**config.mk**
```make
export PLATFORM = ihp-sg13g2
export DESIGN_NAME = systemizer_ctrl
export DESIGN_NICKNAME = d
export VERILOG_FILES = /design/src/rtl/systemizer_pkg.sv /design/src/rtl/sysctl_unload_buf.sv /design/src/rtl/systemizer_ctrl.sv
export SDC_FILE = /design/constraint.sdc
export NUM_CORES = 1
export LEC_CHECK = 0
export ABC_AREA = 1
export BUFFER_PORTS_ARGS = -buffer_cell sg13g2_buf_4
export CAP_MARGIN = 30
export CORE_ASPECT_RATIO = 0.9
export CORE_MARGIN = 24
export CORE_UTILIZATION = 49
export CTS_BUF_LIST = sg13g2_buf_4
export CTS_CLUSTER_DIAMETER = 60
export DETAILED_ROUTE_END_ITERATION = 6
export GPL_TIMING_DRIVEN = 0
export HOLD_SLACK_MARGIN = 0.02
export PLACE_DENSITY = 0.77
export SYNTH_ARGS = -nofsm -noshare
export SYNTH_HDL_FRONTEND = slang
export SYNTH_HIERARCHICAL = 1
export SYNTH_SLANG_ARGS = --single-unit
export TNS_END_PERCENT = 5
```
**constraint.sdc**
```tcl
create_clock -name clk -period 1.3 [get_ports clk]
set_clock_uncertainty 0.1 [all_clocks]
set_input_delay 0.26 -clock clk [delete_from_list [all_inputs] [get_ports clk]]
set_output_delay 0.26 -clock clk [all_outputs]
set_load 0.02 [all_outputs]
```
**src/rtl/systemizer_pkg.sv**
```systemverilog
// rtl/systemizer_pkg.sv - shared FSM state and systemizer status encodings
// Contents: state_t (controller FSM states), sys_status_t (systemizer
// completion flags as one code), sys_status() to build that code.
package systemizer_pkg;

  typedef enum logic [2:0] {
    ST_IDLE   = 3'd0,
    ST_LOAD   = 3'd1,
    ST_START  = 3'd2,
    ST_RUN    = 3'd3,
    ST_UNLOAD = 3'd4,
    ST_DONE   = 3'd5
  } state_t;

  // {fail, success} as reported with sys_done; only SUCCESS is a good attempt
  typedef enum logic [1:0] {
    SYS_ST_NONE    = 2'b00,
    SYS_ST_SUCCESS = 2'b01,
    SYS_ST_FAIL    = 2'b10,
    SYS_ST_BOTH    = 2'b11
  } sys_status_t;

  localparam logic [2:0] TRY_CNT_MAX = 3'd7;

  function automatic sys_status_t sys_status(input logic success, input logic fail);
    return sys_status_t'({fail, success});
  endfunction

endpackage

```
**src/rtl/sysctl_unload_buf.sv**
```systemverilog
// rtl/sysctl_unload_buf.sv - 1-cycle-latency RAM reader to valid/ready stream
// Ports: clk, rst_n (async active-low); en (clears everything when low);
// rd_addr / rd_data (RAM address, data one cycle later);
// out_valid / out_data / out_ready (stream); out_last (current word is DEPTH-1).
module sysctl_unload_buf #(
  parameter int DATA_W = 8,
  parameter int ADDR_W = 4
) (
  input  logic              clk,
  input  logic              rst_n,
  input  logic              en,
  output logic [ADDR_W-1:0] rd_addr,
  input  logic [DATA_W-1:0] rd_data,
  output logic              out_valid,
  output logic [DATA_W-1:0] out_data,
  input  logic              out_ready,
  output logic              out_last
);

  localparam logic [ADDR_W-1:0] LAST_ADDR = {ADDR_W{1'b1}};

  logic [ADDR_W:0]   rd_ptr;
  logic              inflight;
  logic              out_valid_q;
  logic [DATA_W-1:0] out_data_q;
  logic              skid_valid;
  logic [DATA_W-1:0] skid_data;
  logic [ADDR_W-1:0] acc_cnt;

  logic       pop;
  logic       load_out;
  logic [1:0] occ;
  logic       issue;

  // A read is issued only when the word it returns is guaranteed a slot
  // (output or skid register) even if the consumer stalls from now on.
  always_comb begin
    pop      = out_valid_q && out_ready;
    load_out = !out_valid_q || pop;
    occ      = 2'(out_valid_q) + 2'(skid_valid) + 2'(inflight);
    issue    = en && !rd_ptr[ADDR_W] && ((occ - 2'(pop)) < 2'd2);
  end

  always_ff @(posedge clk or negedge rst_n) begin
    if (!rst_n) begin
      rd_ptr      <= '0;
      inflight    <= 1'b0;
      out_valid_q <= 1'b0;
      out_data_q  <= '0;
      skid_valid  <= 1'b0;
      skid_data   <= '0;
      acc_cnt     <= '0;
    end else if (!en) begin
      rd_ptr      <= '0;
      inflight    <= 1'b0;
      out_valid_q <= 1'b0;
      out_data_q  <= '0;
      skid_valid  <= 1'b0;
      skid_data   <= '0;
      acc_cnt     <= '0;
    end else begin
      inflight <= issue;
      if (issue) rd_ptr <= rd_ptr + 1'b1;
      if (pop) acc_cnt <= acc_cnt + 1'b1;
      if (load_out) begin
        if (skid_valid) begin
          // skid holds the older word; the returning read refills skid
          out_valid_q <= 1'b1;
          out_data_q  <= skid_data;
          skid_valid  <= inflight;
          if (inflight) skid_data <= rd_data;
        end else begin
          out_valid_q <= inflight;
          if (inflight) out_data_q <= rd_data;
        end
      end else if (inflight) begin
        skid_valid <= 1'b1;
        skid_data  <= rd_data;
      end
    end
  end

  assign rd_addr   = rd_ptr[ADDR_W-1:0];
  assign out_valid = out_valid_q;
  assign out_data  = out_data_q;
  assign out_last  = out_valid_q && (acc_cnt == LAST_ADDR);

endmodule

```
**src/rtl/systemizer_ctrl.sv**
```systemverilog
// rtl/systemizer_ctrl.sv - job controller: load matrix, run systemizer with retries, unload result
// Ports: clk, rst_n; cmd_start; host_* load stream; out_* unload stream;
// busy/done/fail/success/try_cnt status; sys_* systemizer handshake and
// RAM requests; mem_* single-port RAM with 1-cycle read latency.
import systemizer_pkg::*;

module systemizer_ctrl #(
  parameter int DATA_W  = 8,
  parameter int ADDR_W  = 4,
  parameter int MAX_TRY = 3
) (
  input  logic              clk,
  input  logic              rst_n,
  input  logic              cmd_start,
  input  logic              host_valid,
  input  logic [DATA_W-1:0] host_data,
  output logic              host_ready,
  output logic              out_valid,
  output logic [DATA_W-1:0] out_data,
  input  logic              out_ready,
  output logic              busy,
  output logic              done,
  output logic              fail,
  output logic              success,
  output logic [2:0]        try_cnt,
  output logic              sys_start,
  input  logic              sys_done,
  input  logic              sys_success,
  input  logic              sys_fail,
  input  logic              sys_rd_en,
  input  logic [ADDR_W-1:0] sys_rd_addr,
  input  logic              sys_wr_en,
  input  logic [ADDR_W-1:0] sys_wr_addr,
  input  logic [DATA_W-1:0] sys_wr_data,
  output logic [DATA_W-1:0] sys_rd_data,
  output logic              mem_we,
  output logic [ADDR_W-1:0] mem_addr,
  output logic [DATA_W-1:0] mem_wdata,
  input  logic [DATA_W-1:0] mem_rdata
);

  localparam logic [ADDR_W-1:0] LAST_ADDR = {ADDR_W{1'b1}};
  localparam logic [2:0]        TRY_LIMIT = 3'(MAX_TRY);

  state_t            state_q, state_d;
  logic [ADDR_W-1:0] addr_q, addr_d;
  logic [2:0]        try_q, try_d;
  logic              fail_q, fail_d;
  logic              success_q, success_d;

  logic              unload_en;
  logic [ADDR_W-1:0] ub_addr;
  logic              ub_valid;
  logic [DATA_W-1:0] ub_data;
  logic              ub_last;

  // RAM reads have no side effects, so the read address is routed whether
  // or not the systemizer flags it with sys_rd_en.
  logic unused_sys_rd_en;
  assign unused_sys_rd_en = sys_rd_en;

  assign unload_en = (state_q == ST_UNLOAD);

  sysctl_unload_buf #(
    .DATA_W (DATA_W),
    .ADDR_W (ADDR_W)
  ) u_unload_buf (
    .clk       (clk),
    .rst_n     (rst_n),
    .en        (unload_en),
    .rd_addr   (ub_addr),
    .rd_data   (mem_rdata),
    .out_valid (ub_valid),
    .out_data  (ub_data),
    .out_ready (out_ready),
    .out_last  (ub_last)
  );

  always_ff @(posedge clk or negedge rst_n) begin
    if (!rst_n) begin
      state_q   <= ST_IDLE;
      addr_q    <= '0;
      try_q     <= '0;
      fail_q    <= 1'b0;
      success_q <= 1'b0;
    end else begin
      state_q   <= state_d;
      addr_q    <= addr_d;
      try_q     <= try_d;
      fail_q    <= fail_d;
      success_q <= success_d;
    end
  end

  always_comb begin
    state_d     = state_q;
    addr_d      = addr_q;
    try_d       = try_q;
    fail_d      = fail_q;
    success_d   = success_q;
    host_ready  = 1'b0;
    sys_start   = 1'b0;
    busy        = (state_q != ST_IDLE);
    done        = 1'b0;
    mem_we      = 1'b0;
    mem_addr    = '0;
    mem_wdata   = '0;
    sys_rd_data = '0;

    case (state_q)
      ST_IDLE: begin
        if (cmd_start) begin
          state_d   = ST_LOAD;
          addr_d    = '0;
          try_d     = '0;
          fail_d    = 1'b0;
          success_d = 1'b0;
        end
      end

      ST_LOAD: begin
        host_ready = 1'b1;
        mem_we     = host_valid;
        mem_addr   = addr_q;
        mem_wdata  = host_data;
        if (host_valid) begin
          if (addr_q == LAST_ADDR) begin
            addr_d  = '0;
            state_d = ST_START;
          end else begin
            addr_d = addr_q + 1'b1;
          end
        end
      end

      ST_START: begin
        sys_start = 1'b1;
        if (try_q != TRY_CNT_MAX) try_d = try_q + 1'b1;
        state_d = ST_RUN;
      end

      ST_RUN: begin
        mem_we      = sys_wr_en;
        mem_addr    = sys_wr_en ? sys_wr_addr : sys_rd_addr;
        mem_wdata   = sys_wr_data;
        sys_rd_data = mem_rdata;
        if (sys_done) begin
          addr_d = '0;
          if (sys_status(sys_success, sys_fail) == SYS_ST_SUCCESS) begin
            state_d = ST_UNLOAD;
          end else if (try_q < TRY_LIMIT) begin
            state_d = ST_LOAD;
          end else begin
            fail_d  = 1'b1;
            state_d = ST_DONE;
          end
        end
      end

      ST_UNLOAD: begin
        mem_addr = ub_addr;
        if (ub_valid && out_ready && ub_last) begin
          success_d = 1'b1;
          state_d   = ST_DONE;
        end
      end

      ST_DONE: begin
        done    = 1'b1;
        state_d = ST_IDLE;
      end

      default: begin
        state_d = ST_IDLE;
      end
    endcase
  end

  assign out_valid = unload_en && ub_valid;
  assign out_data  = (unload_en && ub_valid) ? ub_data : '0;
  assign fail      = fail_q;
  assign success   = success_q;
  assign try_cnt   = try_q;

endmodule

```
==> results of run 1 <==
worst max path at each step:
stage / from / end / slack, ps / cells past startpoint
floorplan: state_q[2] / u_unload_buf/out_data[4] / 60 / 8
CTS: state_q[0] / mem_wdata[6] / -240 / 8
global placement: state_q[2] / out_data[3] / -180 / 5
detailed placement: state_q[2] / u_unload_buf/out_data[4] / -830 / 11
global route: state_q[2] / mem_wdata[6] / -290 / 8
finish: state_q[2] / mem_wdata[6] / -200 / 8
state kept, by name (all words and copies together), names as in the netlist:
| register | flops |
|---|---|
| u_unload_buf/out_data | 8 |
| u_unload_buf/skid_data | 8 |
| state_q | 3 |
| success | 1 |
| u_unload_buf/skid_valid | 1 |
| u_unload_buf/rd_ptr | 5 |
| u_unload_buf/acc_cnt | 4 |
| u_unload_buf/out_valid | 1 |
| fail | 1 |
| try_cnt | 3 |
| addr_q | 4 |
| u_unload_buf/inflight | 1 |
where the power goes:
part | internal, W | total (W) | switching, W
sequential | 0.00192 | 0.00204 | 0.000114
clock | 0.000254 | 0.000526 | 0.000272
combinational | 0.000999 | 0.00198 | 0.000981
total | 0.00318 | 0.00454 | 0.00137
timing repair:
item	in CTS	in global routing
setup buffers	27	2
endpoints found under the setup margin	60	63
gates resized for setup	54	16
pin swaps	9	6
cloned	0	0
kinds of logic (layout without fill, tap and decap cells):
family / count (synthesis) / count (layout) / share of synthesized area
AO/OA/AOI/OAI: 57 / 57 / 0.1202
XOR/XNOR: 1 / 1 / 0.003218
buffers and inverters: 66 / 189 / 0.1146
flip-flops: 40 / 40 / 0.4345
AND/OR/NAND/NOR: 178 / 178 / 0.3275
layer usage:
| metal | vias up | track usage | share of wire |
|---|---|---|---|
| Metal2 | 1079 | 0.1831 | 0.56 |
| Metal3 | 18 | 0.1211 | 0.44 |
| Metal4 | 0 | 0 | 0.0063 |
| Metal5 | - | 0 | 0 |
| Metal1 | 1357 | - | - |
Yosys cell counts:
cell              n
sg13g2_inv_1     45
sg13g2_buf_1      4
sg13g2_dfrbpq_1  40
sg13g2_nand4_1    1
sg13g2_nand2_2    7
sg13g2_inv_8      1
sg13g2_nand3_1   20
sg13g2_buf_4      2
sg13g2_nand2b_1   9
sg13g2_nor2_2     4
sg13g2_o21ai_1   28
sg13g2_nor3_2     3
sg13g2_nand2_1   80
sg13g2_buf_8      5
sg13g2_xnor2_1    1
sg13g2_buf_2      3
sg13g2_nor2b_1   21
sg13g2_inv_2      4
sg13g2_a21oi_2    2
sg13g2_a21oi_1   19
sg13g2_nor2_1    20
sg13g2_inv_4      2
sg13g2_nor3_1    13
sg13g2_a22oi_1    8
through the flow:
| stage | TNS [ps] | setup slack [ps] | instances | cell area, µm² |
|---|---|---|---|---|
| 2_1_floorplan | 0 | 61.26 | 342 | 4511 |
| 3_3_place_gp | -3847 | -179.8 | 421 | 5657 |
| 3_5_place_dp | -19990 | -828.6 | 437 | 5773 |
| 4_1_cts | -6487 | -242.9 | 472 | 6468 |
| 5_1_grt | -9656 | -291.0 | 465 | 6485 |
| 6_report | -4908 | -199.3 | 465 | 6485 |
critical path, cell delays in order, from the launching register on:
cell             delay (ps)
sg13g2_dfrbpq_2         210
sg13g2_inv_4             50
sg13g2_nand3_1           90
sg13g2_buf_2            110
sg13g2_buf_8             80
sg13g2_buf_16            70
sg13g2_buf_16            70
sg13g2_o21ai_1          100
sg13g2_buf_4            130
final cells by class:
cell class,instances,area (µm²)
multi-input cells,236,2076
plain buffers,11,177.8
fillers,427,2279
clock buffers,9,130.6
inverters,52,330.2
flip-flops and latches,40,1965
repair buffers,117,1805
==> metrics.txt, run 1 <==
result of the run finished with violations; wire length the detailed router placed on Metal2 6.084 mm; slew at the pin closest to its max-slew limit around 250 ps; net count after synthesis 384; mean routed wirelength per cell about 23 µm; Final #Nets a little over 500; mean post-synth cell area about 13 µm²; critical register-to-register path endpoint u_unload_buf/rd_ptr[3]; number of max-fanout violations in the final report 0; warnings from Yosys 4; number of cells on the worst reg-to-reg path 12; minimum clock period 1499 ps; CTS clock-pin slew for the worst setup and hold paths roughly 50 ps; fraction of synthesized cell area taken by the top area cell type 0.4345; initial core utilization 0.5147; number of max-cap violations 0; leading cell type in the layout, fill and taps excluded sg13g2_buf_4; drt drc 0; kind of critical path flop to output port; routability-driven placement congestion ratio 0.5587; largest vdd supply drop 0.009808 V; number of global-route vias before repair around 2600; max_slew headroom 0.9021; TritonCTS clock tree built; leakage around 200 nW; violations in the final reports negative setup slack; tapcell count 0; Final Core Density 0.7400; sequential-to-total area share from yosys stat 0.4345; deepest level of the CTS H-tree 3; number of I/O pins 81; total clock buffers created by CTS 9; core area roughly 9000 µm²; cells taking the most area after synthesis sg13g2_dfrbpq_1 43%, sg13g2_nand2_1 13%, sg13g2_o21ai_1 5.6%; later-pin clock latency in the skew report 230 ps; Achievable Freq 667.0 MHz; count of final hold-check violations 0; final count of negative-setup-slack endpoints 50; final wirelength approximately 11 mm; critical path capture point type output port; launch point of the worst hold path out_ready; global-route wire length before repair between 15 and 20 mm; total power draw about 0.0045 W; Post-DP HPWL 8.517 mm; clock root buffer sg13g2_buf_4; antenna violations before repair 0; instance count along the most critical hold path 3; via count approximately 2500; die area slightly above 20000 µm²; post-route setup slack -199.3 ps; synthesis-to-finish area growth 43.77%; post-synthesis instance area between 4000 and 5000 µm²; number of antenna-violating nets in the routed design 0; flip-flop and latch count after synthesis 40; First-pass DRT Iterations 4; largest net degree at the start of global routing 9; share of the cycle needed by the critical path after routing 1.153; critical-path maximum fanout 8; worst-case register-to-register setup slack -50 ps; IO Port Bufs between 70 and 80; top library cells by usage in the layout, fill and taps aside 90 x sg13g2_buf_4, 72 x sg13g2_nand2_1, 42 x sg13g2_inv_1; Pwr Density roughly 700 nW/µm²; overflow left after global routing 0; category of the worst setup path launch point flop; clock buffer depth 2; WP data required about 940 ps; Initial DRC Count about 160; sum of Metal4 wire segment lengths after detailed routing between 60 and 70 µm; Hold Slack 145.3 ps; synthesized netlist cell count roughly 340; Reg-to-Reg Start state_q[0]; number of unique standard cell types used by synthesis 24; total of hold buffers inserted after clock tree synthesis 0; Die Wd 149.1 µm; RSZ-0062 raised after global routing true; Antenna Diode Count 0; final max-slew violation count 0; cell type contributing the most total cell area after synthesis sg13g2_dfrbpq_1; Placement Rows 23; type of the tightest min-delay check input port to flop; average vias per placed instance 5.277; global-route usage over all layers 0.07456; share of layout cells above drive strength 1 0.3333; arrival time reported for the critical path endpoint roughly 1100 ps; CTS Sinks 40; Metal3 wirelength from detailed routing between 4 and 5 mm; worst min-delay path endpoint u_unload_buf/acc_cnt[0]; height of the chip between 100 and 150 µm
Note: power is estimated with default switching activity, not from simulation.
==> inputs of run 2 (changes only) <==
--- a/config.mk
+++ b/config.mk
@@ -10,13 +10,14 @@
 export CAP_MARGIN = 30
 export CORE_ASPECT_RATIO = 0.9
 export CORE_MARGIN = 24
-export CORE_UTILIZATION = 49
+export CORE_UTILIZATION = 54
 export CTS_BUF_LIST = sg13g2_buf_4
 export CTS_CLUSTER_DIAMETER = 60
 export DETAILED_ROUTE_END_ITERATION = 6
 export GPL_TIMING_DRIVEN = 0
 export HOLD_SLACK_MARGIN = 0.02
-export PLACE_DENSITY = 0.77
+export PLACE_DENSITY = 0.81
+export REMOVE_ABC_BUFFERS = 1
 export SYNTH_ARGS = -nofsm -noshare
 export SYNTH_HDL_FRONTEND = slang
 export SYNTH_HIERARCHICAL = 1
==> constraint.sdc (replaced) <==
create_clock -name clk -period 1.5 [get_ports clk]
set_clock_uncertainty 0.1 [all_clocks]
set_input_delay 0.3 -clock clk [delete_from_list [all_inputs] [get_ports clk]]
set_output_delay 0.3 -clock clk [all_outputs]
set_load 0.02 [all_outputs]
==> metrics.txt, run 2 (synthesis gave the netlist of run 1 again) <==
count of final hold-check violations 0 (unchanged); deepest level of the CTS H-tree 3 (unchanged); TritonCTS clock tree built; later-pin clock latency in the skew report 230 ps (about the same); Hold Slack 175.6 ps (+30.35 ps); tapcell count 0 (unchanged); internal power of the cells 0.002569 W (-19%); global-route wire length before repair 15.75 mm (-8.8%); initial core utilization 0.5650 (+0.05030); Sw Share 0.3041 (+0.003010); core area 7983 µm² (-8.9%); via count 2457 (+0.12%); antenna violations before repair 0 (unchanged); worst-case register-to-register setup slack 130 ps (+180 ps); critical register-to-register path endpoint u_unload_buf/out_data[3]; family with the most delay on the worst path buffers and inverters; type of the tightest min-delay check input port to flop; top library cells by usage in the layout, fill and taps aside 82 x sg13g2_buf_4, 80 x sg13g2_nand2_1, 43 x sg13g2_inv_1; highest-delay cell along the critical path sg13g2_dfrbpq_2; instance count along the most critical hold path 3 (unchanged); Initial DRC Count 152 (-5.6%); routability-driven placement congestion ratio 0.5703 (+2.1%); cell chain of the critical path inv_4, nor3_2, buf_8, buf_16, nand2_2, buf_8, nor2b_2, buf_8; clock buffer depth 2 (unchanged); Placement Rows 22 (-4.3%); crit-path most repeated cell sg13g2_buf_8; largest net degree at the start of global routing 9 (unchanged); total power draw 0.003691 W (-19%); minimum clock period approximately 1500 ps; Crit path buffers/inverters 5 (-1); synthesis-to-finish area growth 35.20%; First-pass DRT Iterations 4 (unchanged); max_slew headroom 0.9014 (about the same); Post-Place Cell Area 5607 µm² (-2.9%); portion of total power attributed to the clock network 0.121 (+0.005); leakage 164.0 nW (-16%); die area 19440 µm² (-6.2%); mean routed wirelength per cell 22.74 µm (-2.9%); number of antenna-violating nets in the routed design 0 (unchanged); final non-filler cell area 6098 µm² (-6.0%); WP data required 1100 ps (+160 ps); critical-path maximum fanout 8 (unchanged); category of the worst setup path launch point flop; power spent charging and discharging nets 0.001122 W (-18%); global-route usage over all layers 0.07211 (-0.002444); number of I/O pins 81 (unchanged); share of layout cells above drive strength 1 0.3082 (-0.02513); Reg-to-Reg Start state_q[2]; number of global-route vias before repair 2392 (-8.9%); result of the run completed; CTS clock-pin slew for the worst setup and hold paths 40 ps (about the same); total of hold buffers inserted after clock tree synthesis 0 (unchanged); share of the cycle needed by the critical path after routing 0.9942; final count of negative-setup-slack endpoints 0 (-100%); Die Wd 144.3 µm (-3.2%); average vias per placed instance 5.448 (+3.2%); arrival time reported for the critical path endpoint 1090 ps (-50 ps); drt drc 0 (unchanged); height of the chip 134.7 µm (-3.1%); final max-slew violation count 0 (unchanged); critical path capture point type output port; Setup TNS 0 ps (+4908 ps); launch point of the worst hold path mem_rdata[6]; Achievable Freq roughly 670 MHz; leading cell type in the layout, fill and taps excluded sg13g2_buf_4; number of cells on the worst reg-to-reg path 10 (-2); Final #Nets 495 (-2.8%); kind of critical path flop to output port; worst min-delay path endpoint u_unload_buf/skid_data[6]; Antenna Diode Count 0 (unchanged); CTS Sinks 40 (unchanged); number of max-cap violations 0 (unchanged); sum of Metal4 wire segment lengths after detailed routing 436 µm (+530%); IO Port Bufs 79 (unchanged); slew at the pin closest to its max-slew limit 247.2 ps (+1.731 ps); share of power burned in combinational logic 0.400 (-0.036); largest vdd supply drop 0.006227 V (-37%); final wirelength 10.26 mm (-5.8%); RSZ-0062 raised after global routing true; Sequential Power Share 0.479 (+0.031); number of max-fanout violations in the final report 0 (unchanged); Post-DP HPWL 8.016 mm (-5.9%); clock root buffer sg13g2_buf_4; total clock buffers created by CTS 9 (unchanged); overflow left after global routing 0 (unchanged); Metal3 wirelength from detailed routing 4.467 mm (-5.8%); wire length the detailed router placed on Metal2 5.353 mm (-12%); Pwr Density 605.3 nW/µm² (-14%); delay contributed by the slowest stage of the critical path 200 ps (about the same)
-- run 2: cell types whose count changed in the layout (fill, tap and decap cells not counted), moves of 2 or more --
| cell | before | now |
|---|---|---|
| sg13g2_inv_4 | 5 | 3 |
| sg13g2_nor2_2 | 6 | 4 |
| sg13g2_buf_4 | 90 | 82 |
| sg13g2_buf_8 | 9 | 12 |
| sg13g2_nor2b_1 | 21 | 12 |
| sg13g2_nor2_1 | 18 | 20 |
| sg13g2_nand2_2 | 15 | 7 |
| sg13g2_buf_16 | 8 | 1 |
| sg13g2_nand2_1 | 72 | 80 |
| sg13g2_nor2b_2 | 0 | 9 |
-- run 2: worst max-delay path by stage --
stage / cells after the start / end / startpoint / slack, ps
6_report: 8 / out_data[6] / state_q[2] / 9
5_1_grt: 8 / out_data[4] / state_q[2] / -90
4_1_cts: 8 / out_data[2] / state_q[2] / -20
3_5_place_dp: 10 / u_unload_buf/out_data[1] / state_q[2] / -300
3_3_place_gp: 4 / u_unload_buf/skid_data[1] / state_q[2] / -810
2_1_floorplan: 4 / u_unload_buf/skid_data[0] / state_q[2] / -310
-- run 2: per-layer routing --
layer	GRT usage	share of wire
Metal5	0	0
Metal2	0.1889	0.52
Metal4	0	0.043
Metal3	0.1101	0.44
-- run 2: power groups by stage --
stage / clock, W / sequential [W] / combinational, W
after global placement: 0 / 0.00178 / 0.00120
final: 0.000447 / 0.00177 / 0.00147
after floorplan: 0 / 0.00179 / 0.000675
after detailed placement: 0 / 0.00179 / 0.00126
after CTS: 0.000456 / 0.00176 / 0.00142
after global routing: 0.000498 / 0.00178 / 0.00161
-- run 2: metrics by stage --
| stage | worst slack [ps] | std cells | util |
|---|---|---|---|
| CTS | -15.23 | 445 | 0.7427 |
| floorplan | -305.2 | 328 | - |
| detailed placement | -299.7 | 428 | 0.7023 |
| global placement | -813.3 | 407 | 0.6832 |
| global route | -93.69 | 451 | 0.7639 |
| finish | 8.767 | 451 | 0.7639 |
-- run 2: final cells by class --
class / instances / area [µm²]
Sequential cell: 40 / 1965
Multi-Input combinational cell: 236 / 2067
Inverter: 52 / 332.0
Clock buffer: 9 / 130.6
Timing Repair Buffer: 114 / 1604
Fill cell: 382 / 1885
-- run 2: what timing repair did --
| action | 4_1_cts | 5_1_grt |
|---|---|---|
| setup buffers | 8 | 6 |
| resized for setup | 26 | 26 |
| setup endpoints to repair | 54 | 31 |
| pin swaps | 2 | 3 |
-- run 2: worst register-to-register path, delay by kind of cell (launching register included) --
family	cells	stage delay (ps)
AOI/OAI and AO/OA	2	150
buffers and inverters	6	590
DFF	1	200
and+or+nand+nor	2	200
==> inputs of run 3 (changes only) <==
--- a/config.mk
+++ b/config.mk
@@ -14,8 +14,8 @@
 export CTS_BUF_LIST = sg13g2_buf_4
 export CTS_CLUSTER_DIAMETER = 60
 export DETAILED_ROUTE_END_ITERATION = 6
-export GPL_TIMING_DRIVEN = 0
 export HOLD_SLACK_MARGIN = 0.02
+export MAX_ROUTING_LAYER = Metal4
 export PLACE_DENSITY = 0.81
 export REMOVE_ABC_BUFFERS = 1
 export SYNTH_ARGS = -nofsm -noshare
==> metrics.txt, run 3 (synthesis gave the netlist of run 1 again) <==
number of max-cap violations 0 (unchanged); critical-path maximum fanout 6 (-2); largest net degree at the start of global routing 9 (unchanged); overflow left after global routing 0 (unchanged); largest vdd supply drop 0.008302 V (+33%); share of layout cells above drive strength 1 0.2848 (-0.02345); height of the chip 134.7 µm (unchanged); global-route wire length before repair 15.20 mm (-3.5%); Pwr Density 610.4 nW/µm² (+0.85%); sum of Metal4 wire segment lengths after detailed routing 153 µm (-65%); IO Port Bufs 79 (unchanged); antenna violations before repair 0 (unchanged); Reg-to-Reg Start state_q[2]; synthesis-to-finish area growth 30.29%; final wirelength 9.685 mm (-5.6%); global-route usage over all layers 0.09471 (+0.02260); slew at the pin closest to its max-slew limit 220.2 ps (-26.99 ps); core area 7983 µm² (unchanged); average vias per placed instance 5.339 (-2.0%); clock root buffer sg13g2_buf_4; top library cells by usage in the layout, fill and taps aside 88 x sg13g2_buf_4, 75 x sg13g2_nand2_1, 44 x sg13g2_inv_1; Achievable Freq 691.7 MHz (+3.2%); delay contributed by the slowest stage of the critical path 230 ps (+30 ps); CTS Sinks 40 (unchanged); cell chain of the critical path inv_4, nor3_2, buf_2, nand2_2, o21ai_1, buf_4; Hold Slack 173.0 ps (-2.611 ps); final count of negative-setup-slack endpoints 0 (unchanged); total of hold buffers inserted after clock tree synthesis 0 (unchanged); max_slew headroom 0.9122 (+0.01076); later-pin clock latency in the skew report 220 ps (about the same); die area 19440 µm² (unchanged); critical register-to-register path endpoint u_unload_buf/skid_data[5]; timing endpoint of the critical path mem_we; leading cell type in the layout, fill and taps excluded sg13g2_buf_4; number of antenna-violating nets in the routed design 0 (unchanged); Placement Rows 22 (unchanged); initial core utilization 0.5650 (unchanged); tapcell count 0 (unchanged); number of global-route vias before repair 2460 (+2.8%); share of the cycle needed by the critical path after routing 0.9638 (-0.03040); leakage 170.0 nW (+3.7%); result of the run completed; critical path capture point type output port; drt drc 0 (unchanged); minimum clock period 1446 ps (-45.60 ps); worst-case register-to-register setup slack 170 ps (+40 ps); WP data required 1100 ps (about the same); First-pass DRT Iterations 4 (unchanged); stages on the worst setup path 6 (-2); Antenna Diode Count 0 (unchanged); via count 2381 (-3.1%); number of I/O pins 81 (unchanged); Initial DRC Count 95 (-38%); mean routed wirelength per cell 21.72 µm (-4.5%); Post-DP HPWL 7.917 mm (-1.2%); total clock buffers created by CTS 9 (unchanged); count of final hold-check violations 0 (unchanged); wire length the detailed router placed on Metal2 5.231 mm (-2.3%); kind of critical path flop to output port; Metal3 wirelength from detailed routing 4.301 mm (-3.7%); category of the worst setup path launch point flop; TritonCTS clock tree built; total power draw 0.003587 W (-2.8%); deepest level of the CTS H-tree 3 (unchanged); RSZ-0062 raised after global routing true; number of max-fanout violations in the final report 0 (unchanged); routability-driven placement congestion ratio 0.7195 (+26%); start point of the critical path state_q[0]; Crit path buffers/inverters 3 (-2); clock buffer depth 2 (unchanged); final max-slew violation count 0 (unchanged); highest-delay cell along the critical path sg13g2_dfrbpq_2; number of cells on the worst reg-to-reg path 6 (-4); arrival time reported for the critical path endpoint 1050 ps (-40 ps); Die Wd 144.3 µm (unchanged); type of the tightest min-delay check input port to flop; family with the most delay on the worst path buffers and inverters; CTS clock-pin slew for the worst setup and hold paths 40 ps (about the same); Final #Nets 490 (-1.0%)
## run 3: cell types whose count changed in the layout (fill, tap and decap cells not counted), sizes merged
cell	before	now
buf	123	118
## run 3: worst min-delay path by stage
| stage | startpoint | to | slack [ps] | cells after the start |
|---|---|---|---|---|
| 2_1_floorplan | u_unload_buf/out_data[0] | u_unload_buf/out_data[0] | 170 | 2 |
| 3_3_place_gp | u_unload_buf/out_data[0] | u_unload_buf/out_data[0] | 180 | 2 |
| 3_5_place_dp | u_unload_buf/out_data[6] | u_unload_buf/out_data[6] | 180 | 2 |
| 4_1_cts | rst_n | u_unload_buf/skid_data[6] | 170 | 1 |
| 5_1_grt | rst_n | u_unload_buf/skid_data[6] | 160 | 1 |
| 6_report | mem_rdata[6] | u_unload_buf/skid_data[6] | 170 | 3 |
## run 3: cell type report
type	instances	area (µm²)
Fill cell	404	2107
Clock buffer	9	130.6
Inverter	52	323.0
Sequential cell	40	1965
Timing Repair Buffer	109	1406
Multi-Input combinational cell	236	2052
## run 3: power breakdown
part / switching, W / total (W) / internal [W]
logic: 0.000770 / 0.00137 / 0.000598
clock network: 0.000229 / 0.000449 / 0.000220
registers: 0.000104 / 0.00177 / 0.00167
total: 0.00110 / 0.00359 / 0.00249
## run 3: through the flow
step | worst slack, ps | instances | setup TNS, ps | instance area, µm² | utilization
2_1_floorplan | -305.2 | 328 | -4101 | 4307 | -
3_3_place_gp | 125.3 | 430 | 0 | 5632 | 0.7055
3_5_place_dp | 89.50 | 430 | 0 | 5632 | 0.7055
4_1_cts | -7.283 | 441 | -10.91 | 5795 | 0.7259
5_1_grt | -41.21 | 446 | -294.9 | 5877 | 0.7361
6_report | 54.36 | 446 | 0 | 5877 | 0.7361
## run 3: routing by layer
metal   vias to the layer above  GRT usage  part of all wire
Metal1                     1323          -                 -
Metal2                     1026     0.1716              0.54
Metal3                       32     0.1078              0.44
Metal4                        0          0             0.016
Metal5                        -          -                 0
## run 3: timing repair
item | 4_1_cts | 5_1_grt
endpoints found under the setup margin | 27 | 27
resized for setup | 7 | 10
pin swaps | 1 | 3
setup buffers | 2 | 5
## run 3: worst register-to-register path: stages, from the launching register on
cell and delay [ps]:
sg13g2_dfrbpq_2 220, sg13g2_inv_4 40, sg13g2_nor3_2 110, sg13g2_buf_1 210, sg13g2_nand3_1 200, sg13g2_buf_1 190
sg13g2_o21ai_1 120
